===== src/rtl/traffic_pkg.sv =====
// Shared encodings for the traffic light monitor: phases, one-hot bus codes,
// monitor FSM states and phase-order helpers.
package traffic_pkg;

   localparam logic [1:0] PH_RED  = 2'b00;
   localparam logic [1:0] PH_GRN  = 2'b01;
   localparam logic [1:0] PH_YEL  = 2'b10;
   localparam logic [1:0] PH_NONE = 2'b11;

   localparam logic [2:0] LT_RED = 3'b001;
   localparam logic [2:0] LT_GRN = 3'b010;
   localparam logic [2:0] LT_YEL = 3'b100;

   typedef enum logic [1:0] {
      ST_SYNC  = 2'b00,
      ST_TRK_R = 2'b01,
      ST_TRK_G = 2'b10,
      ST_TRK_Y = 2'b11
   } mon_state_t;

   function automatic logic [1:0] next_phase(input logic [1:0] ph);
      logic [1:0] nx;
      case (ph)
         PH_RED:  nx = PH_GRN;
         PH_GRN:  nx = PH_YEL;
         PH_YEL:  nx = PH_RED;
         default: nx = PH_NONE;
      endcase
      return nx;
   endfunction

   function automatic mon_state_t trk_state(input logic [1:0] ph);
      mon_state_t st;
      case (ph)
         PH_RED:  st = ST_TRK_R;
         PH_GRN:  st = ST_TRK_G;
         PH_YEL:  st = ST_TRK_Y;
         default: st = ST_SYNC;
      endcase
      return st;
   endfunction

   function automatic logic [1:0] state_phase(input mon_state_t st);
      logic [1:0] ph;
      case (st)
         ST_TRK_R: ph = PH_RED;
         ST_TRK_G: ph = PH_GRN;
         ST_TRK_Y: ph = PH_YEL;
         default:  ph = PH_NONE;
      endcase
      return ph;
   endfunction

endpackage


===== src/rtl/light_code_decode.sv =====
// Combinational decode of the 3-bit light bus into a legality flag and phase.
module light_code_decode
   import traffic_pkg::*;
(
   input  logic [2:0] code,
   output logic       legal,
   output logic [1:0] phase
);

   // One-hot code to phase; everything else (000 included) is illegal
   always_comb begin
      legal = 1'b0;
      phase = PH_NONE;
      case (code)
         LT_RED: begin
            legal = 1'b1;
            phase = PH_RED;
         end
         LT_GRN: begin
            legal = 1'b1;
            phase = PH_GRN;
         end
         LT_YEL: begin
            legal = 1'b1;
            phase = PH_YEL;
         end
         default: begin
            legal = 1'b0;
            phase = PH_NONE;
         end
      endcase
   end

endmodule


===== src/rtl/traffic_light_monitor.sv =====
// Receive-side watchdog for the one-hot traffic light bus: tracks the phase,
// measures phase dwell and raises sticky code / order / dwell violation flags.
module traffic_light_monitor
   import traffic_pkg::*;
#(
   parameter int CNT_W   = 8,
   parameter int RED_MIN = 2,
   parameter int RED_MAX = 8,
   parameter int GRN_MIN = 2,
   parameter int GRN_MAX = 8,
   parameter int YEL_MIN = 2,
   parameter int YEL_MAX = 12
)(
   input  logic             clk,
   input  logic             rst,
   input  logic [2:0]       light,
   input  logic             clr_err,
   output logic [1:0]       phase,
   output logic             phase_valid,
   output logic [CNT_W-1:0] dwell,
   output logic [1:0]       dwell_phase,
   output logic             dwell_valid,
   output logic             err_code,
   output logic             err_seq,
   output logic             err_dwell,
   output logic [7:0]       err_count
);

   localparam logic [CNT_W-1:0] CNT_ZERO = {CNT_W{1'b0}};
   localparam logic [CNT_W-1:0] CNT_ONE  = CNT_W'(1);
   localparam logic [CNT_W-1:0] CNT_SAT  = {CNT_W{1'b1}};

   logic [2:0]       light_q_r;
   logic             lq_vld_r;
   logic             illeg_prev_r;
   mon_state_t       state_r;
   mon_state_t       state_nx;
   logic [CNT_W-1:0] cnt_r;
   logic [CNT_W-1:0] cnt_nx;
   logic [CNT_W-1:0] cnt_inc_s;
   logic             overrun_r;
   logic             overrun_nx;
   logic             sync_entry_r;
   logic             sync_entry_nx;

   logic             legal_s;
   logic [1:0]       code_ph_s;
   logic [1:0]       cur_ph_s;
   logic [CNT_W-1:0] min_s;
   logic [CNT_W-1:0] over_s;
   logic             illegal_s;
   logic             enter_s;
   logic             hold_s;
   logic             change_s;
   logic             code_ev_s;
   logic             seq_ev_s;
   logic             over_ev_s;
   logic             exit_ev_s;
   logic             any_ev_s;

   logic [1:0]       phase_nx;
   logic             phase_valid_nx;
   logic [CNT_W-1:0] dwell_nx;
   logic [1:0]       dwell_phase_nx;
   logic             dwell_valid_nx;
   logic             err_code_nx;
   logic             err_seq_nx;
   logic             err_dwell_nx;
   logic [7:0]       err_count_nx;

   light_code_decode u_decode (
      .code  (light_q_r),
      .legal (legal_s),
      .phase (code_ph_s)
   );

   // Input capture; lq_vld_r keeps the reset value of light_q out of the checks
   always_ff @(posedge clk or posedge rst) begin
      if (rst) begin
         light_q_r    <= 3'b000;
         lq_vld_r     <= 1'b0;
         illeg_prev_r <= 1'b0;
      end else begin
         light_q_r    <= light;
         lq_vld_r     <= 1'b1;
         illeg_prev_r <= illegal_s;
      end
   end

   assign cur_ph_s  = state_phase(state_r);
   assign illegal_s = lq_vld_r & ~legal_s;
   assign enter_s   = lq_vld_r & legal_s & (state_r == ST_SYNC);
   assign hold_s    = lq_vld_r & legal_s & (state_r != ST_SYNC) & (code_ph_s == cur_ph_s);
   assign change_s  = lq_vld_r & legal_s & (state_r != ST_SYNC) & (code_ph_s != cur_ph_s);
   assign cnt_inc_s = (cnt_r == CNT_SAT) ? cnt_r : cnt_r + CNT_ONE;

   // Dwell window of the phase currently being tracked; over_s is MAX+1
   always_comb begin
      min_s  = CNT_ZERO;
      over_s = CNT_SAT;
      case (state_r)
         ST_TRK_R: begin
            min_s  = CNT_W'(RED_MIN);
            over_s = CNT_W'(RED_MAX + 1);
         end
         ST_TRK_G: begin
            min_s  = CNT_W'(GRN_MIN);
            over_s = CNT_W'(GRN_MAX + 1);
         end
         ST_TRK_Y: begin
            min_s  = CNT_W'(YEL_MIN);
            over_s = CNT_W'(YEL_MAX + 1);
         end
         default: begin
            min_s  = CNT_ZERO;
            over_s = CNT_SAT;
         end
      endcase
   end

   // A held illegal code is one event, not one per cycle
   assign code_ev_s = illegal_s & ~illeg_prev_r;
   assign seq_ev_s  = change_s & (code_ph_s != next_phase(cur_ph_s));
   assign over_ev_s = hold_s & (cnt_inc_s == over_s) & ~overrun_r;
   assign exit_ev_s = change_s & ~sync_entry_r &
                      ((cnt_r < min_s) | ((cnt_r >= over_s) & ~overrun_r));
   assign any_ev_s  = code_ev_s | seq_ev_s | over_ev_s | exit_ev_s;

   // FSM state register
   always_ff @(posedge clk or posedge rst) begin
      if (rst) begin
         state_r <= ST_SYNC;
      end else begin
         state_r <= state_nx;
      end
   end

   // FSM next state: illegal codes force resync, any legal change is followed
   always_comb begin
      state_nx = state_r;
      if (illegal_s) begin
         state_nx = ST_SYNC;
      end else if (enter_s || change_s) begin
         state_nx = trk_state(code_ph_s);
      end else begin
         state_nx = state_r;
      end
   end

   // FSM outputs and datapath next values
   always_comb begin
      cnt_nx        = cnt_r;
      overrun_nx    = overrun_r;
      sync_entry_nx = sync_entry_r;
      if (illegal_s) begin
         cnt_nx        = CNT_ZERO;
         overrun_nx    = 1'b0;
         sync_entry_nx = 1'b0;
      end else if (enter_s) begin
         cnt_nx        = CNT_ONE;
         overrun_nx    = 1'b0;
         sync_entry_nx = 1'b1;
      end else if (change_s) begin
         cnt_nx        = CNT_ONE;
         overrun_nx    = 1'b0;
         sync_entry_nx = 1'b0;
      end else if (hold_s) begin
         cnt_nx        = cnt_inc_s;
         overrun_nx    = overrun_r | over_ev_s;
         sync_entry_nx = sync_entry_r;
      end else begin
         cnt_nx        = cnt_r;
         overrun_nx    = overrun_r;
         sync_entry_nx = sync_entry_r;
      end

      phase_nx       = state_phase(state_nx);
      phase_valid_nx = (state_nx != ST_SYNC);

      dwell_valid_nx = change_s & ~sync_entry_r;
      if (dwell_valid_nx) begin
         dwell_nx       = cnt_r;
         dwell_phase_nx = cur_ph_s;
      end else begin
         dwell_nx       = dwell;
         dwell_phase_nx = dwell_phase;
      end

      // A violation in the clearing cycle survives the clear
      if (clr_err) begin
         err_code_nx  = code_ev_s;
         err_seq_nx   = seq_ev_s;
         err_dwell_nx = over_ev_s | exit_ev_s;
         err_count_nx = any_ev_s ? 8'd1 : 8'd0;
      end else begin
         err_code_nx  = err_code | code_ev_s;
         err_seq_nx   = err_seq | seq_ev_s;
         err_dwell_nx = err_dwell | over_ev_s | exit_ev_s;
         if (any_ev_s && (err_count != 8'd255)) begin
            err_count_nx = err_count + 8'd1;
         end else begin
            err_count_nx = err_count;
         end
      end
   end

   // Datapath and output registers
   always_ff @(posedge clk or posedge rst) begin
      if (rst) begin
         cnt_r        <= CNT_ZERO;
         overrun_r    <= 1'b0;
         sync_entry_r <= 1'b0;
         phase        <= PH_NONE;
         phase_valid  <= 1'b0;
         dwell        <= CNT_ZERO;
         dwell_phase  <= 2'b00;
         dwell_valid  <= 1'b0;
         err_code     <= 1'b0;
         err_seq      <= 1'b0;
         err_dwell    <= 1'b0;
         err_count    <= 8'd0;
      end else begin
         cnt_r        <= cnt_nx;
         overrun_r    <= overrun_nx;
         sync_entry_r <= sync_entry_nx;
         phase        <= phase_nx;
         phase_valid  <= phase_valid_nx;
         dwell        <= dwell_nx;
         dwell_phase  <= dwell_phase_nx;
         dwell_valid  <= dwell_valid_nx;
         err_code     <= err_code_nx;
         err_seq      <= err_seq_nx;
         err_dwell    <= err_dwell_nx;
         err_count    <= err_count_nx;
      end
   end

endmodule

===== config.mk =====
export PLATFORM = ihp-sg13g2
export DESIGN_NAME = traffic_light_monitor
export DESIGN_NICKNAME = d
export VERILOG_FILES = /design/src/rtl/traffic_pkg.sv /design/src/rtl/light_code_decode.sv /design/src/rtl/traffic_light_monitor.sv
export SDC_FILE = /design/constraint.sdc
export NUM_CORES = 1
export LEC_CHECK = 0
export ABC_AREA = 1
export ABC_CLOCK_PERIOD_IN_PS = 1600
export BUFFER_PORTS_ARGS = -buffer_cell sg13g2_buf_2
export CORE_ASPECT_RATIO = 0.8
export CORE_MARGIN = 17
export CORE_UTILIZATION = 35
export DETAILED_ROUTE_END_ITERATION = 10
export PLACE_DENSITY = 0.6
export SYNTH_ARGS = -nofsm -noshare
export SYNTH_HDL_FRONTEND = slang
export SYNTH_HIERARCHICAL = 1
export SYNTH_SLANG_ARGS = --single-unit

===== constraint.sdc =====
create_clock -name clk -period 1.6 [get_ports clk]
set_input_delay 0.08 -clock clk [delete_from_list [all_inputs] [get_ports clk]]
set_output_delay 0.08 -clock clk [all_outputs]
set_load 0.01 [all_outputs]

==> results.yml, run 1 <==
status:
  status: "complete, no violations"
worst_hold_path:
  holdPathStages: 2
  hp-class: "in -> reg"
  min_from: "clr_err"
place:
  dpl.hpwl_um: 4950
  portBuffers: 30
  placed_cell_area_um2: 4310
  gp_congestion: 0.473
clock_tree:
  cts.sinks: 42
  cts-root-buf: "buf_4"
  cts_buffers: 9
  clk_latency_ps: 220
  cts_tree: "done"
  cts.path.max_buffers: 2
  clk_pin_slew_worst_paths_ps: 40
  htreeDepth: 3
final_layout:
  fillers: 667
  diodes: 0
  final_cell_area_um2: 4720
  nNetsFinal: 345
  area.growth.synth_to_final_pct: 22.0
  drive_gt1_share_pct: 23.3
detailed_routing:
  wl_metal4_um: 53
  ant_nets: 0
  dr_total_vias: 1814
  drt-initial-drc-count: 63
  drt_first_pass_iters: 4
  wl_metal2_um: 3220
  vias_per_cell: 5.29
  metal3WireLength_um: 3240
  route.final.wire_length_um: 6510
  detail_route.wl_per_cell_um: 19.0
  drc: 0
yosys:
  syn_area_um2: 3870
  ys_types: 28
  synth_seq_cells: 42
  avgSynthCellArea_um2: 15.0
  yosysSeqAreaShare_pct: 53.1
  yosysMostFrequentCell: "nand2_1"
  ys.flop_type: "dfrbpq_1"
  syn-num-nets: 264
  yosys_warnings: 4
  netlist_top_cells_area: "dfrbpq_1, nand2_1, nor2_1, nand3_1, inv_1"
  yosysTopAreaCell: "dfrbpq_1"
  synth_commonest_cells: "nand2_1, dfrbpq_1, inv_1, nor2_1, nand3_1"
  synth_cells: 258
  synth_top_area_share_pct: 53.1
setup_path:
  reg2regPathDepth: 15
  slowest_stage: "dfrbpq_2"
  r2r_setup_slack_ps: 20
  cp-end-kind: "flip-flop"
  critPathRequiredTime_ps: 1710
  r2r-end: "err_count[0]"
  worstReg2RegStart: "light_q_r[1]"
  crit_buf_inv: 3
  worstSetupPathType: "reg -> reg"
  critical_path_cell_count: 15
  startpoint: "light_q_r[1]"
  crit_path_max_fanout: 6
  endpoint: "err_count[0]"
  critPathLaunchType: "flip-flop"
  path_cells: "inv_2, nor3_2, o21ai_1, buf_2, xnor2_1, nand2_1, nand3_1, nand2_2, a21oi_2, nor2b_1, nand3_1, nand2b_2, buf_1, nand3_1, nand2_1"
  cp_slowest_stage_delay_ps: 210
  critPathArrivalTime_ps: 1690
  path_common_cell: "nand3_1"
  critical-path-top-delay-family: "simple AND/OR/NAND/NOR gates"
global_routing:
  grt_max_degree: 9
  grt_pass1_vias: 1921
  grtUsageTotal_pct: 4.83
  grt-ovfl-total: 0
  antenna_found_initial: 0
  grt_pass1_wl_um: 10700
power:
  p_clk_share_pct: 18.0
  ir_drop_uv: 5320
  p_sw_mw: 0.492
  switching_share_pct: 19.4
  p_int_mw: 2.04
  p_leak_nw: 389
  p_per_area_nw_per_um2: 535
  finalPower_mw: 2.53
  p_comb_share_pct: 14.9
  sequentialPowerShare_pct: 67.2
floorplan:
  initial_utilization_pct: 36.5
  coreArea_um2: 10600
  dieHeight_um: 128
  tapCellCount: 0
  rows: 24
  die_area_um2: 19400
  die_w_um: 152
  num_io_pins: 31
timing:
  fin_crit_sh_pct: 99.0
  period_needed_ps: 1580
  drv_slew: 0
  clock_skew_ps: 3.02
  tightest_slew_ps: 254
  slew_headroom_pct: 89.9
  setup_violations: 0
  hold_viol_final: 0
  max_freq_mhz: 632
  rsz0062_at_grt: "yes"
  holdWs_ps: 29.7
  tns_ps: 0
  drv_fanout: 0
job:
  cap_violations: 0
worst min path at each step:
stage              endpoint  slack, ps
2_1_floorplan  light_q_r[0]        110
3_3_place_gp   light_q_r[0]        170
3_5_place_dp   light_q_r[0]        170
4_1_cts        err_count[7]         20
5_1_grt        err_count[7]         20
6_report       err_count[7]         30
worst register-to-register path, stage by stage, from the launching register on:
cell and delay [ps]:
dfrbpq_2 210, inv_2 30, nor3_2 100, o21ai_1 70
buf_2 90, xnor2_1 110, nand2_1 50, nand3_1 120
nand2_2 80, a21oi_2 50, nor2b_1 60, nand3_1 190
nand2b_2 120, buf_1 100, nand3_1 60, nand2_1 40
power groups by stage:
stage	clock [mW]	sequential (mW)	combinational, mW
floorplan	0	1.73	0.171
finish	0.455	1.70	0.376
global placement	0	1.72	0.358
CTS	0.475	1.70	0.367
detailed placement	0	1.72	0.358
global route	0.517	1.71	0.422
placed cells by master, fill, tap and decap left out:
master	count
dfrbpq_1	39
nand2b_2	3
buf_8	4
buf_1	36
nor4_1	1
nor3_1	4
nand2_2	11
a22oi_1	1
a21o_1	1
a21oi_1	15
nor2b_1	1
a21oi_2	3
xor2_1	3
mux2_1	1
nand3_1	19
buf_4	9
xnor2_1	3
nor2_2	4
inv_2	5
or2_1	1
tiehi	1
nand3b_1	1
dfrbpq_2	3
nand2b_1	7
nor3_2	4
o21ai_1	15
nor2_1	29
nor2b_2	1
buf_2	33
dlygate4sd3_1	3
nand2_1	46
inv_1	36
what timing repair did:
action                                  in CTS  in global routing
resized for setup                            6                 24
hold buffers                                 3                  0
endpoints found under the setup margin      10                 20
pin swaps                                    3                  7
setup buffers                                4                  8
endpoints found under the hold margin        3                  0
cell type report:
type | instances | area [um^2] | area share (%)
Tie cell | 1 | 7.26 | 0.154
Clock buffer | 9 | 131 | 2.76
Clock inverter | 6 | 32.7 | 0.691
Sequential cell | 42 | 2060 | 43.7
Timing Repair Buffer | 76 | 704 | 14.9
Inverter | 35 | 200 | 4.22
Multi-Input combinational cell | 174 | 1590 | 33.6
registers in the layout, indices dropped and copies added, names as in the netlist:
signal,count
cnt_r,8
dwell,8
dwell_phase,2
dwell_valid,1
err_code,1
err_count,8
err_dwell,1
err_seq,1
illeg_prev_r,1
light_q_r,3
lq_vld_r,1
overrun_r,1
phase,2
phase_valid,1
state_r,2
sync_entry_r,1
through the flow:
stage / cells / worst slack (ps) / utilization (%)
after global routing: 343 / -158 / 44.5
after CTS: 336 / 15.4 / 42.9
final: 343 / 16.5 / 44.5
after global placement: 315 / 7.49 / 40.6
after detailed placement: 315 / -34.3 / 40.6
after floorplan: 258 / 119 / -
cells by family after synthesis:
family	share of synthesized area, %
AND/OR/NAND/NOR	28.6
AO/OA/AOI/OAI	8.34
other	0.187
multiplexers	0.468
XOR/XNOR	2.25
buffers and inverters	7.07
flip-flops	53.1
metal layers:
metal / part of all wire [%] / track usage (%) / vias to the layer above
Metal1: - / - / 1015
Metal2: 49 / 11.1 / 787
Metal3: 50 / 8.58 / 12
Metal4: 0.81 / 0 / 0
Metal5: 0 / 0 / -
Power figures use the tool's default switching activity.
==> run 2: changes to the inputs <==
--- a/config.mk
+++ b/config.mk
@@ -8,7 +8,7 @@
 export ABC_AREA = 1
 export ABC_CLOCK_PERIOD_IN_PS = 1600
 export BUFFER_PORTS_ARGS = -buffer_cell sg13g2_buf_2
-export CORE_ASPECT_RATIO = 0.8
+export CORE_ASPECT_RATIO = 1.2
 export CORE_MARGIN = 17
 export CORE_UTILIZATION = 35
 export DETAILED_ROUTE_END_ITERATION = 10
==> results.yml, run 2 (synthesized netlist as in run 1, its figures left out) <==
status:
  status: "complete, no violations"
global_routing:
  metal2_usage_pct: 13.8
  top_usage_layer: "Metal2"
  gr-usage-metal3_pct: 7.43
  grtUsageTotal_pct: 5.06
  grt_use_metal4_pct: 0
  antenna_found_initial: 0
  grt_pass1_vias: 1850
  grt-ovfl-total: 0
  grt_pass1_wl_um: 10900
  grt_max_degree: 9
floorplan:
  initial_utilization_pct: 37.0
  tapCellCount: 0
  coreArea_um2: 10500
  dieHeight_um: 149
  num_io_pins: 31
  rows: 29
  die_w_um: 130
  die_area_um2: 19400
clock_tree:
  cts-root-buf: "buf_4"
  cts_tree: "done"
  htreeDepth: 3
  cts_buffers: 9
  cts.sinks: 42
  clk_latency_ps: 240
  cts.path.max_buffers: 2
  clk_pin_slew_worst_paths_ps: 50
setup_path:
  cp-end-kind: "flip-flop"
  crit_path_max_fanout: 5
  startpoint: "light_q_r[0]"
  worstReg2RegStart: "light_q_r[0]"
  critPathArrivalTime_ps: 1700
  critical-path-top-delay-family: "simple AND/OR/NAND/NOR gates"
  critPathRequiredTime_ps: 1720
  slowest_stage: "dfrbpq_2"
  crit_buf_inv: 3
  critPathLaunchType: "flip-flop"
  cp_slowest_stage_delay_ps: 210
  worstSetupPathType: "reg -> reg"
  path_cells: "inv_2, nor3_2, o21ai_1, xor2_1, nand2_1, nand3_1, buf_1, nor2_2, nand2_2, nor2_2, nand2_2, nand3_1, nand2b_2, buf_2, nand3_1, nand2_1"
  path_common_cell: "nand3_1"
final_layout:
  fin_util_pct: 43.9
  reg.largest.list: "cnt_r: 8 flops, dwell: 8 flops, err_count: 8 flops"
  regArea_um2: 2060
  fin_cells: 335
  area.growth.synth_to_final_pct: 18.6
  diodes: 0
  multiInputGateArea_um2: 1560
  fillers: 662
  nNetsFinal: 337
  final_cell_mix: "nand2_1, dfrbpq_1, inv_1"
  drive_gt1_share_pct: 20.9
  final_common_cell: "nand2_1"
place:
  place_ws_ps: 4.06
  dp_cells: 310
  dpl.hpwl_um: 5030
  gp_congestion: 0.464
  portBuffers: 30
detailed_routing:
  drt-initial-drc-count: 91
  detail_route.wl_per_cell_um: 19.7
  vias_per_cell: 5.44
  drt_first_pass_iters: 4
  dr_total_vias: 1822
  drc: 0
  route.final.wire_length_um: 6600
  ant_nets: 0
timing:
  setup_ws_ps: 18.1
  drv_fanout: 0
  tightest_slew_ps: 226
  rsz0062_at_grt: "yes"
  max_freq_mhz: 632
  slew_headroom_pct: 91.0
  fin_crit_sh_pct: 98.9
  setup_violations: 0
  clock_skew_ps: 10.4
  period_needed_ps: 1580
  drv_slew: 0
  hold_viol_final: 0
power:
  finalPower_mw: 2.52
  p_comb_share_pct: 14.4
  sequentialPowerShare_pct: 67.3
  p_int_mw: 2.03
  p_per_area_nw_per_um2: 550
  p_leak_nw: 384
  p_clk_share_pct: 18.2
  ir_drop_uv: 6390
  switching_share_pct: 19.6
  p_sw_mw: 0.494
job:
  cap_violations: 0
worst_hold_path:
  hp-class: "in -> async"
==> run 2: final timing paths <==
kind,cells after the start,slack [ps],to
setup / recovery,16,20,err_count[0]
hold / removal,2,180,cnt_r[2]
setup reg to reg,16,20,err_count[0]
hold reg to reg,2,300,err_count[4]
max in group asynchronous,4,920,dwell_valid
min in group clk,2,300,err_count[4]
==> run 2: what timing repair did <==
item	4_1_cts	5_1_grt
hold endpoints to repair	3	1
hold buffers	3	1
gates resized for setup	1	14
setup buffers	2	4
setup endpoints to repair	6	22
pin swaps	2	12
==> run 2: worst register-to-register path, stage delays in order, from the launching register on <==
cell and delay [ps]:
dfrbpq_2 210, inv_2 40, nor3_2 100, o21ai_1 130
xor2_1 130, nand2_1 50, nand3_1 110, buf_1 100
nor2_2 50, nand2_2 60, nor2_2 60, nand2_2 50
nand3_1 100, nand2b_2 110, buf_2 110, nand3_1 40
nand2_1 40
==> run 2: through the flow <==
stage	setup TNS [ps]	instance area [um^2]	hold slack, ps
floorplan	0	3870	112
global placement	0	4270	171
detailed placement	0	4270	172
CTS	0	4500	9.42
global route	-1180	4590	171
finish	0	4590	176
==> run 2: final cells by class <==
| class | instances | share of cell area [%] |
|---|---|---|
| clock inverters | 6 | 0.711 |
| multi-input cells | 174 | 33.9 |
| inverters | 35 | 4.30 |
| flip-flops and latches | 42 | 44.9 |
| clock buffers | 9 | 2.84 |
| repair buffers | 68 | 13.2 |
| tie cells | 1 | 0.158 |
==> run 2: power groups by stage <==
| stage | Clock, mW | Sequential (mW) | Combinational [mW] |
|---|---|---|---|
| floorplan | 0 | 1.73 | 0.171 |
| global placement | 0 | 1.72 | 0.355 |
| detailed placement | 0 | 1.72 | 0.354 |
| CTS | 0.479 | 1.70 | 0.364 |
| global route | 0.529 | 1.72 | 0.412 |
| finish | 0.461 | 1.70 | 0.364 |
==> run 2: per-layer routing <==
layer / wire length (um) / vias to the layer above / part of all wire, %
Metal4: 166 / 0 / 2.5
Metal2: 3680 / 791 / 56
Metal5: 0 / - / 0
Metal1: - / 998 / -
Metal3: 2760 / 33 / 42
==> run 3: changes to the inputs <==
--- a/config.mk
+++ b/config.mk
@@ -13,6 +13,7 @@
 export CORE_UTILIZATION = 35
 export DETAILED_ROUTE_END_ITERATION = 10
 export PLACE_DENSITY = 0.6
+export SETUP_SLACK_MARGIN = 0.05
 export SYNTH_ARGS = -nofsm -noshare
 export SYNTH_HDL_FRONTEND = slang
 export SYNTH_HIERARCHICAL = 1
==> results.yml, run 3 (synthesized netlist as in run 1, its figures left out) <==
place:
  place_ws_ps: 4.06
  gp_congestion: 0.464
  portBuffers: 30
  dpl.hpwl_um: 5030
worst_hold_path:
  hold_path_end: "err_code"
  min_from: "clr_err"
  hp-class: "in -> reg"
  holdPathStages: 2
setup_path:
  cp-end-kind: "flip-flop"
  r2r-end: "err_count[0]"
  reg2regPathDepth: 16
  worstSetupPathType: "reg -> reg"
  crit_path_max_fanout: 5
  critPathArrivalTime_ps: 1710
  critPathLaunchType: "flip-flop"
  critPathRequiredTime_ps: 1720
  r2r_setup_slack_ps: 9
  worstReg2RegStart: "light_q_r[0]"
detailed_routing:
  vias_per_cell: 5.45
  ant_nets: 0
  metal3WireLength_um: 2740
  dr_total_vias: 1832
  drt_first_pass_iters: 4
  route.final.wire_length_um: 6670
  wl_metal4_um: 220
  wl_metal2_um: 3710
  drt-initial-drc-count: 89
  detail_route.wl_per_cell_um: 19.8
  drc: 0
timing:
  slew_headroom_pct: 90.8
  tns_ps: 0
  max_freq_mhz: 628
  rsz0062_at_grt: "yes"
  drv_slew: 0
  fin_crit_sh_pct: 99.5
  hold_viol_final: 0
  holdWs_ps: 62.3
  period_needed_ps: 1590
  drv_fanout: 0
  setup_ws_ps: 8.58
  setup_violations: 0
  clock_skew_ps: 10.1
  tightest_slew_ps: 231
floorplan:
  coreArea_um2: 10500
  die_area_um2: 19400
  tapCellCount: 0
  die_w_um: 130
  num_io_pins: 31
  initial_utilization_pct: 37.0
  dieHeight_um: 149
  rows: 29
final_layout:
  area.growth.synth_to_final_pct: 19.5
  final_cell_mix: "nand2_1, dfrbpq_1, inv_1"
  final_common_cell: "nand2_1"
  reg.largest.list: "cnt_r: 8 flops, dwell: 8 flops, err_count: 8 flops"
  nNetsFinal: 338
  fillers: 667
  diodes: 0
  drive_gt1_share_pct: 20.8
  fin_util_pct: 44.2
clock_tree:
  htreeDepth: 3
  cts-root-buf: "buf_4"
  cts.sinks: 42
  clk_latency_ps: 230
  cts_tree: "done"
  clk_pin_slew_worst_paths_ps: 50
  cts_buffers: 9
  cts.path.max_buffers: 2
job:
  cap_violations: 0
global_routing:
  grt_pass1_vias: 1850
  grt_max_degree: 9
  grt-ovfl-total: 0
  grt_pass1_wl_um: 10900
  antenna_found_initial: 0
  grtUsageTotal_pct: 5.07
power:
  p_per_area_nw_per_um2: 545
  p_leak_nw: 381
  finalPower_mw: 2.52
  ir_drop_uv: 6240
status:
  status: "complete, no violations"
==> run 3: cell count changes in the layout (fill, tap and decap cells not counted), sizes merged <==
cell / delta
buf: +1
==> run 3: layout make-up <==
type                    count  area (um^2)  area share [%]
flip-flops and latches     42         2060            44.6
clock inverters             6         32.7           0.705
repair buffers             69          640            13.8
clock buffers               9          131            2.82
multi-input cells         174         1560            33.7
tie cells                   1         7.26           0.157
inverters                  35          198            4.27
==> run 3: metrics by stage <==
stage / area [um^2] / std cells
5_1_grt: 4630 / 336
3_5_place_dp: 4270 / 310
4_1_cts: 4510 / 330
6_report: 4630 / 336
2_1_floorplan: 3870 / 258
3_3_place_gp: 4270 / 310
==> run 3: critical path, cell delays in order, from the launching register on <==
cell	delay (ps)
dfrbpq_2	210
inv_2	40
nor3_2	100
o21ai_1	130
xnor2_1	130
nand2_1	50
nand3_1	110
buf_1	100
nor2_2	50
nand2_2	60
nor2_2	60
nand2_2	50
nand3_1	100
nand2b_2	110
buf_2	110
nand3_1	40
nand2_1	40
==> run 3: how the worst max path moves through the flow <==
stage,startpoint,endpoint,cells after the start
6_report,light_q_r[0],err_count[0],16
5_1_grt,light_q_r[0],err_count[0],14
4_1_cts,light_q_r[1],err_count[3],16
3_5_place_dp,light_q_r[2],err_count[3],15
3_3_place_gp,light_q_r[2],err_count[3],15
2_1_floorplan,light_q_r[2],err_count[2],16
==> run 3: timing repair <==
item	in CTS	in global routing
pin swaps	4	13
endpoints found under the setup margin	13	24
hold buffers	3	1
setup buffers	2	5
gates resized for setup	4	15
endpoints found under the hold margin	3	1
==> run 3: layer usage <==
metal,share of wire (%),GRT usage (%),vias up
Metal3,41,7.43,38
Metal2,56,13.8,793
Metal4,3.3,0,0
Metal5,0,0,-
Metal1,-,-,1001
==> run 3: power breakdown <==
group / internal [mW] / switching [mW]
registers: 1.64 / 0.0625
clock network: 0.218 / 0.240
logic: 0.177 / 0.189
total: 2.03 / 0.492
